$ cat config.mk
export PLATFORM = asap7
export DESIGN_NAME = qos_drain_scheduler
export DESIGN_NICKNAME = d
export VERILOG_FILES = /design/src/rtl/qos_drain_scheduler.sv
export SDC_FILE = /design/constraint.sdc
export NUM_CORES = 1
export LEC_CHECK = 0
export BUFFER_PORTS_ARGS = -buffer_cell BUFx3_ASAP7_75t_R
export CAP_MARGIN = 20
export CORE_MARGIN = 1.5
export CORE_UTILIZATION = 61
export CORNER = TC
export CTS_CLUSTER_SIZE = 10
export DETAILED_ROUTE_END_ITERATION = 6
export PLACE_DENSITY_LB_ADDON = 0.2
export SETUP_SLACK_MARGIN = 20.0
export SYNTH_ARGS = -nofsm -noshare
export SYNTH_HDL_FRONTEND = slang
export SYNTH_SLANG_ARGS = --single-unit
$ cat constraint.sdc
# times in ps, capacitances in fF
create_clock -name clock_50 -period 620 [get_ports clock_50]
set_input_delay 124 -clock clock_50 [delete_from_list [all_inputs] [get_ports clock_50]]
set_output_delay 124 -clock clock_50 [all_outputs]
set_load 1 [all_outputs]
$ cat src/rtl/qos_drain_scheduler.sv
`default_nettype none
// qos_drain_scheduler: periodic drain of four QoS buffers, strict priority 1>2>3>4 with buffer-4 anti-starvation.
// Rev 1.0
module qos_drain_scheduler #(
  parameter int DRAIN_PERIOD = 150_000_000,
  parameter int TMR_W        = 28,
  parameter int OCC_W        = 3,
  parameter int PKT_W        = 4,
  parameter int STARVE_LIMIT = 3
) (
  input  logic              clock_50,
  input  logic              reset_n,
  input  logic              enable,
  input  logic [OCC_W-1:0]  occ1,
  input  logic [OCC_W-1:0]  occ2,
  input  logic [OCC_W-1:0]  occ3,
  input  logic [OCC_W-1:0]  occ4,
  input  logic [PKT_W-1:0]  head1,
  input  logic [PKT_W-1:0]  head2,
  input  logic [PKT_W-1:0]  head3,
  input  logic [PKT_W-1:0]  head4,
  output logic [3:0]        pop,
  output logic              out_valid,
  output logic [PKT_W-1:0]  out_packet,
  output logic [3:0]        out_buffer,
  output logic [11:0]       output_count1,
  output logic [11:0]       output_count2,
  output logic [11:0]       output_count3,
  output logic [11:0]       output_count4,
  output logic              busy
);

  localparam logic [1:0] S_IDLE   = 2'd0;
  localparam logic [1:0] S_WAIT   = 2'd1;
  localparam logic [1:0] S_SELECT = 2'd2;
  localparam logic [1:0] S_POP    = 2'd3;

  localparam int              SC_W     = (STARVE_LIMIT < 3) ? 2 : $clog2(STARVE_LIMIT + 1);
  localparam logic [TMR_W-1:0] TMR_LAST = TMR_W'(DRAIN_PERIOD - 1);
  localparam logic [SC_W-1:0]  SC_LIMIT = SC_W'(STARVE_LIMIT);
  localparam logic [11:0]      CNT_MAX  = 12'hFFF;

  logic [1:0]       r_state;
  logic [TMR_W-1:0] r_timer;
  logic [SC_W-1:0]  r_starve;
  logic [PKT_W-1:0] r_packet;
  logic [3:0]       r_buffer;
  logic [11:0]      r_cnt [4];

  logic [3:0]       w_nz;
  logic [3:0]       w_grant;
  logic [PKT_W-1:0] w_head;
  logic [SC_W-1:0]  w_starve_nxt;

  assign w_nz = {occ4 != '0, occ3 != '0, occ2 != '0, occ1 != '0};

  // Anti-starvation override takes precedence over the fixed priority order.
  always_comb begin
    w_grant = 4'b0000;
    w_head  = '0;
    if (w_nz[3] && (r_starve == SC_LIMIT)) begin
      w_grant = 4'b1000;
      w_head  = head4;
    end else if (w_nz[0]) begin
      w_grant = 4'b0001;
      w_head  = head1;
    end else if (w_nz[1]) begin
      w_grant = 4'b0010;
      w_head  = head2;
    end else if (w_nz[2]) begin
      w_grant = 4'b0100;
      w_head  = head3;
    end else if (w_nz[3]) begin
      w_grant = 4'b1000;
      w_head  = head4;
    end
  end

  always_comb begin
    w_starve_nxt = r_starve;
    if (!w_nz[3] || w_grant[3]) begin
      w_starve_nxt = '0;
    end else if ((w_grant != 4'b0000) && (r_starve != SC_LIMIT)) begin
      w_starve_nxt = r_starve + SC_W'(1);
    end
  end

  always_ff @(posedge clock_50 or negedge reset_n) begin
    if (!reset_n) begin
      r_state  <= S_IDLE;
      r_timer  <= '0;
      r_starve <= '0;
      r_packet <= '0;
      r_buffer <= 4'b0000;
      for (int i = 0; i < 4; i++) r_cnt[i] <= '0;
    end else begin
      case (r_state)
        S_IDLE: begin
          r_timer <= '0;
          if (enable) r_state <= S_WAIT;
        end
        S_WAIT: begin
          if (!enable) begin
            r_timer <= '0;
            r_state <= S_IDLE;
          end else if (r_timer == TMR_LAST) begin
            r_timer <= '0;
            r_state <= S_SELECT;
          end else begin
            r_timer <= r_timer + TMR_W'(1);
          end
        end
        S_SELECT: begin
          // Timer keeps running so the drain cadence does not drift.
          r_timer  <= r_timer + TMR_W'(1);
          r_starve <= w_starve_nxt;
          if (w_grant != 4'b0000) begin
            r_packet <= w_head;
            r_buffer <= w_grant;
            for (int i = 0; i < 4; i++) begin
              if (w_grant[i] && (r_cnt[i] != CNT_MAX)) r_cnt[i] <= r_cnt[i] + 12'd1;
            end
            r_state <= S_POP;
          end else begin
            r_state <= S_WAIT;
          end
        end
        S_POP: begin
          r_timer <= r_timer + TMR_W'(1);
          r_state <= S_WAIT;
        end
        default: r_state <= S_IDLE;
      endcase
    end
  end

  assign pop           = (r_state == S_POP) ? r_buffer : 4'b0000;
  assign out_valid     = (r_state == S_POP);
  assign out_packet    = r_packet;
  assign out_buffer    = r_buffer;
  assign output_count1 = r_cnt[0];
  assign output_count2 = r_cnt[1];
  assign output_count3 = r_cnt[2];
  assign output_count4 = r_cnt[3];
  assign busy          = (r_state != S_IDLE);

endmodule
`default_nettype wire
==> metrics, run 1 <==
final design utilization 76.4%; clk slew on worst S/H paths 41 ps; vias in the first global route 4658; Max Fclk 2640 MHz; unrepaired setup endpoints after global routing no; DR WL/cell 1.84 µm; critical path launch point type flop; via/cell ratio 6.86; CTS tree built; PortBufs 92; leakage power 0.0651 µW; Syn Std Cell Area 67.7 µm²; CP max FO 9; hold_buf cts 0; IO Count 93; Die Span X 13.5 µm; Hold Crit Class reg -> reg; outcome finished clean; routed vias 4833; Finished Cell Area 82.1 µm²; Synth Instances 447; full die area 183 µm²; origin of the worst setup path r_timer[1]; Placer Congestion 0.520; Top cell by count, worst path OR4x1; DP Area 80.7 µm²; deepest clock path buffer count 2; synth top area cells DFFASRHQNx1, XNOR2x2, OR3x1; share of layout cells above drive strength 1 31.0%; Avg Cell Area, Syn 0.151 µm²; Num CTS Buffers 9; CTS root buf BUFx2; Setup CP Type reg -> reg; RR Endpoint r_timer[20]; DRC viols 0; Synth area leader DFFASRHQNx1; fin nets 656; pin count of the biggest net entering global routing 49; Filler cells 524; Yosys reg bits 88; die span in y 13.5 µm; Final period util 61.1%; slowest CP cell DFFASRHQNx1; Max Cap Viol 0; asr flop ratio synth 100%; initial core utilization 63.0%; TNS Setup 0 ps; Critical R2R Launch r_timer[1]; count of pins over their slew limit 0; hold_ws 55.0 ps; hold path start output_count4[11]; detailed placement HPWL 1020 µm; critical path endpoint category flop; Antenna diodes 0; GRT Resource Usage Total 8.91%; Worst-Margin Slew 148 ps; pwr/cell area 2800 mW/mm²; Final Setup Violations 0; Worst Path Arrival 429 ps; hold-critical path depth 1; r2r setup slk 241 ps; Rel. slew slack 53.8%; CP required 670 ps; # Post-CTS Setup Buffers 0; first-pass detailed-route iteration total 4; depth of the most critical reg-to-reg path 5; critical path endpoint r_timer[20]; minimum clock period 379 ps; CP cell instances OR5x1, OR4x1, OR4x1, XOR2x2, AND2x4; delay-heaviest family, CP simple AND/OR/NAND/NOR gates; maximum vdd ir drop 0.00153 V; Area Overhead vs Synth 21.3%; PostCTS Resize Cnt 0; CP max stage delay 81 ps; routed wire length 1300 µm; area of the core 107 µm²; Critical path buffers and inverters 0; first-pass GRT wire length 2150 µm; Worst-Skew Late Latency 67 ps; Levels on crit path 5; GRT overflow 0; Synth Warn # 1; Fin. Hold Viols 0; H-tree Lvls 3; clock sinks 88; DR iter-0 viols 178; Max Clock Skew 6.29 ps; post-synth cell types 31; antenna-violating nets left 0; # rows 38; sequential area share after synthesis 49.3%; Pwr Total 230 µW; Top FF cell, synth DFFASRHQNx1; Yosys top cell area share 49.3%
-- layout by cell type, fill, tap and decap left out --
master,synthesis,final
NOR3x1,8,8
OR5x1,8,8
XNOR2x2,30,30
AO222x2,4,4
BUFx3,4,93
AND4x1,8,8
OA21x2,7,7
DFFASRHQNx1,88,88
AO22x1,3,3
INVx3,0,2
XOR2x2,6,6
BUFx2,7,10
NAND2x1,23,23
NOR2x1,14,14
AND2x4,1,1
BUFx8,0,2
OR4x1,29,29
OR5x2,1,1
AOI21x1,5,5
AND3x1,23,23
AO32x1,1,1
AND3x2,1,1
BUFx10,0,1
OA211x2,6,6
AO21x1,9,9
OR3x1,41,41
AND2x2,17,17
TIEHIx1,1,88
INVx1,64,64
NAND3x1,1,1
OAI21x1,19,19
OR2x2,14,14
AO221x1,2,2
-- how the worst min path moves through the flow --
stage / end / slack (ps)
detailed placement: output_count4[11] / 57
CTS: output_count4[11] / 55
floorplan: output_count4[11] / 54
finish: output_count4[11] / 55
global route: output_count4[11] / 57
global placement: output_count4[11] / 56
-- cells in the mapped netlist, types with 2 or more instances --
master / instances
AO221x1: 2
INVx1: 64
OA211x2: 6
OR5x1: 8
AO21x1: 9
BUFx6f: 2
AO222x2: 4
XNOR2x2: 30
AO22x1: 3
AND3x1: 23
AOI21x1: 5
OR2x2: 14
OA21x2: 7
NAND2x1: 23
AND2x2: 17
BUFx2: 7
OR4x1: 29
DFFASRHQNx1: 88
NOR3x1: 8
OAI21x1: 19
BUFx3: 4
NOR2x1: 14
XOR2x2: 6
AND4x1: 8
OR3x1: 41
-- final cells by class --
class / count / area, µm² / share of cell area (%)
clock buffers: 13 / 1.28 / 1.56
clock inverters: 2 / 0.146 / 0.177
inverters: 64 / 2.80 / 3.41
multi-input cells: 281 / 30.4 / 37.0
flip-flops and latches: 88 / 33.4 / 40.6
well taps: 76 / 2.22 / 2.70
tie cells: 88 / 3.85 / 4.69
repair buffers: 93 / 8.14 / 9.90
-- routing by layer --
layer / routed length (µm) / global-route usage [%] / part of all wire, % / up-vias
M1: - / - / - / 1791
M2: 443 / 19.4 / 34 / 2652
M3: 652 / 17.7 / 50 / 316
M4: 124 / 2.80 / 9.6 / 74
M5: 75 / 3.91 / 5.8 / 0
M6: 0 / 0 / 0 / 0
M7: 0 / 0 / 0 / -
-- where the power goes --
part           internal [µW]  switching (µW)
Sequential               111            3.34
Clock                   35.0            53.9
Combinational           11.7            14.8
-- state kept, by name, summed over array words and instances, names as in the netlist --
| name | cells |
|---|---|
| r_timer | 28 |
| output_count1 | 12 |
| output_count2 | 12 |
| output_count3 | 12 |
| output_count4 | 12 |
| out_buffer | 4 |
| out_packet | 4 |
| r_starve | 2 |
| r_state | 2 |
-- through the flow --
| step | worst slack [ps] | cells |
|---|---|---|
| floorplan | 252 | 534 |
| global placement | 217 | 690 |
| detailed placement | 212 | 690 |
| CTS | 243 | 705 |
| global route | 234 | 705 |
| finish | 241 | 705 |
-- cells by family (layout without fill, tap and decap cells) --
logic type,count (synthesis),after routing,synth area share [%]
and+or+nand+nor,189,189,26.7
DFF,88,88,49.3
buffers and inverters,77,172,5.84
AOI/OAI and AO/OA,56,56,9.60
xor gates and xnor gates,36,36,8.53
other,1,88,0.0646
(Power assumes the default switching activity.)
==> run 2, diff against run 1 <==
CORE_UTILIZATION = 51   (was 61)
clock period = 315 ps   (was 620 ps; I/O delays follow)
==> run 2 against run 1 <==
  * Core utilization down 8.6 points
  * Count of clock-buffer cells in the layout down 2
  * Via count up 3.5%
  * Sequential share of layout area down 2.9 points
  * Clock skew down 2.0 ps
  * Hold slack worse by 42 ps
==> metrics, run 2 (same netlist as run 1, synthesis figures left out) <==
outcome finished clean; Final Setup Violations 0 (unchanged); deepest clock path buffer count 2 (unchanged); maximum vdd ir drop 0.00252 V (+65%); CP max FO 6 (-3); CTS root buf BUFx4; routed wire length 1380 µm (+6.7%); depth of the most critical reg-to-reg path 6 (+1); CP required 364 ps (-306 ps); unrepaired setup endpoints after global routing yes; Worst-Skew Late Latency 65 ps (-2 ps); Max Fclk 3250 MHz (+23%); max FFs per register 28 (unchanged); share of layout cells above drive strength 1 37.6% (+6.6 points); routed vias 5000 (+3.5%); Area Overhead vs Synth 30.6%; Fin. Hold Viols 0 (unchanged); hold_buf cts 0 (unchanged); Setup CP Type reg -> reg; CP max stage delay 67 ps (-13 ps); Final period util 97.7% (+37 points); most frequent cells in the layout BUFx3, DFFASRHQNx1, TIEHIx1, INVx1, OR3x1; PortBufs 92 (unchanged); die span in y 14.5 µm (+7.3%); leakage power 0.0775 µW (+19%); GRT Resource Usage Total 7.94% (-0.97 points); DR WL/cell 1.80 µm (-2.3%); Die Span X 14.5 µm (+7.3%); critical path endpoint category flop; Top reg by flops r_timer; Max Cap Viol 0 (unchanged); Hold Crit Class in -> reg; Filler cells 724 (+38%); r2r setup slk 7 ps (-234 ps); H-tree Lvls 3 (unchanged); count of pins over their slew limit 0 (unchanged); clock sinks 88 (unchanged); minimum clock period 308 ps (-70.9 ps); fin nets 713 (+8.7%); critical path endpoint r_timer[12]; Worst-Margin Slew 152 ps (+4.12 ps); DRC viols 0 (unchanged); CP cell instances OR5x1, OR4x1, BUFx3, OR3x1, XOR2x2, AND2x2; pwr/cell area 5470 mW/mm² (+95%); detailed placement HPWL 1060 µm (+4.2%); via/cell ratio 6.49 (-5.3%); first-pass detailed-route iteration total 4 (unchanged); pin count of the biggest net entering global routing 47 (-4.1%); full die area 211 µm² (+15%); initial core utilization 51.9% (-11 points); CTS tree built; slowest CP cell DFFASRHQNx1; DR iter-0 viols 131 (-26%); final design utilization 67.8% (-8.6 points); RR Endpoint r_timer[12]; # rows 42 (+11%); Placer Congestion 0.541 (+4.1%); antenna-violating nets left 0 (unchanged); origin of the worst setup path r_timer[1]; area of the core 130 µm² (+21%); most common cell after layout, fill and taps aside BUFx3; GRT overflow 0 (unchanged); Worst Path Arrival 357 ps (-72 ps); first-pass GRT wire length 2200 µm (+2.3%); Antenna diodes 0 (unchanged); clk slew on worst S/H paths 28 ps (-13 ps); Critical R2R Launch r_timer[1]; IO Count 93 (unchanged); DP Area 84.8 µm² (+5.1%); Num CTS Buffers 9 (unchanged); Max Clock Skew 4.33 ps (-1.96 ps); Finished Cell Area 88.4 µm² (+7.6%); Rel. slew slack 52.5% (-1.3 points); vias in the first global route 4718 (+1.3%); critical path launch point type flop
-- run 2: cell count changes in the layout (fill, tap and decap cells not counted), sizes merged --
cell / previous run / this run
BUF: 106 / 160
OA21: 7 / 8
INV: 66 / 68
-- run 2: repair_timing --
item	in CTS	in global routing
resized for setup	3	2
setup buffers	7	8
endpoints found under the setup margin	11	44
cloned	0	1
pin swaps	9	5
endpoints found under the hold margin	0	0
-- run 2: layer usage --
metal / track usage, % / up-vias / wire, µm
M4: 2.36 / 67 / 124
M7: 0 / - / 0
M3: 15.9 / 297 / 686
M1: - / 1905 / -
M2: 17.6 / 2731 / 500
M5: 3.08 / 0 / 71
M6: 0 / 0 / 0
-- run 2: how the worst min path moves through the flow --
stage | start | endpoint | slack [ps] | depth (start not counted)
final | head4[1] | out_packet[1] | 13 | 2
after global placement | output_count4[11] | output_count4[11] | 55 | 1
after global routing | head4[3] | out_packet[3] | 8 | 2
after floorplan | reset_n | out_buffer[0] | 42 | 0
after CTS | head4[1] | out_packet[1] | 12 | 2
after detailed placement | output_count4[11] | output_count4[11] | 56 | 1
-- run 2: worst max-delay path: cells and delay by family (launching register included) --
| family | cells | cell delay, ps |
|---|---|---|
| buf+inv | 1 | 27 |
| flops | 1 | 67 |
| simple gates | 4 | 161 |
| xor+xnor | 1 | 36 |
-- run 2: through the flow --
step / setup slack [ps] / hold WS, ps / cells / TNS [ps] / power, µW
3_5_place_dp: -0.481 / 56.4 / 739 / -0.481 / 292
2_1_floorplan: -19.0 / 41.8 / 534 / -53.8 / 261
5_1_grt: 1.23 / 8.30 / 770 / 0 / 501
6_report: 7.29 / 12.6 / 770 / 0 / 484
4_1_cts: 11.2 / 12.1 / 761 / 0 / 482
3_3_place_gp: 3.42 / 55.3 / 739 / 0 / 291
-- run 2: area by class of cell --
type / count / area, µm² / share of cell area (%)
tap: 84 / 2.45 / 2.77
tie: 88 / 3.85 / 4.35
clock inverter: 4 / 0.335 / 0.379
sequential: 88 / 33.4 / 37.7
clock buffer: 11 / 1.30 / 1.47
timing repair buffer: 149 / 13.5 / 15.3
inverter: 64 / 2.80 / 3.17
multi-input combinational: 282 / 30.8 / 34.9
-- run 2: report_power, final --
part	switching (µW)	leakage (µW)	internal, µW
Sequential	4.36	0.0142	220
Combinational	33.8	0.0613	31.5
Clock	113	0.00200	81.2
Total	151	0.0775	333
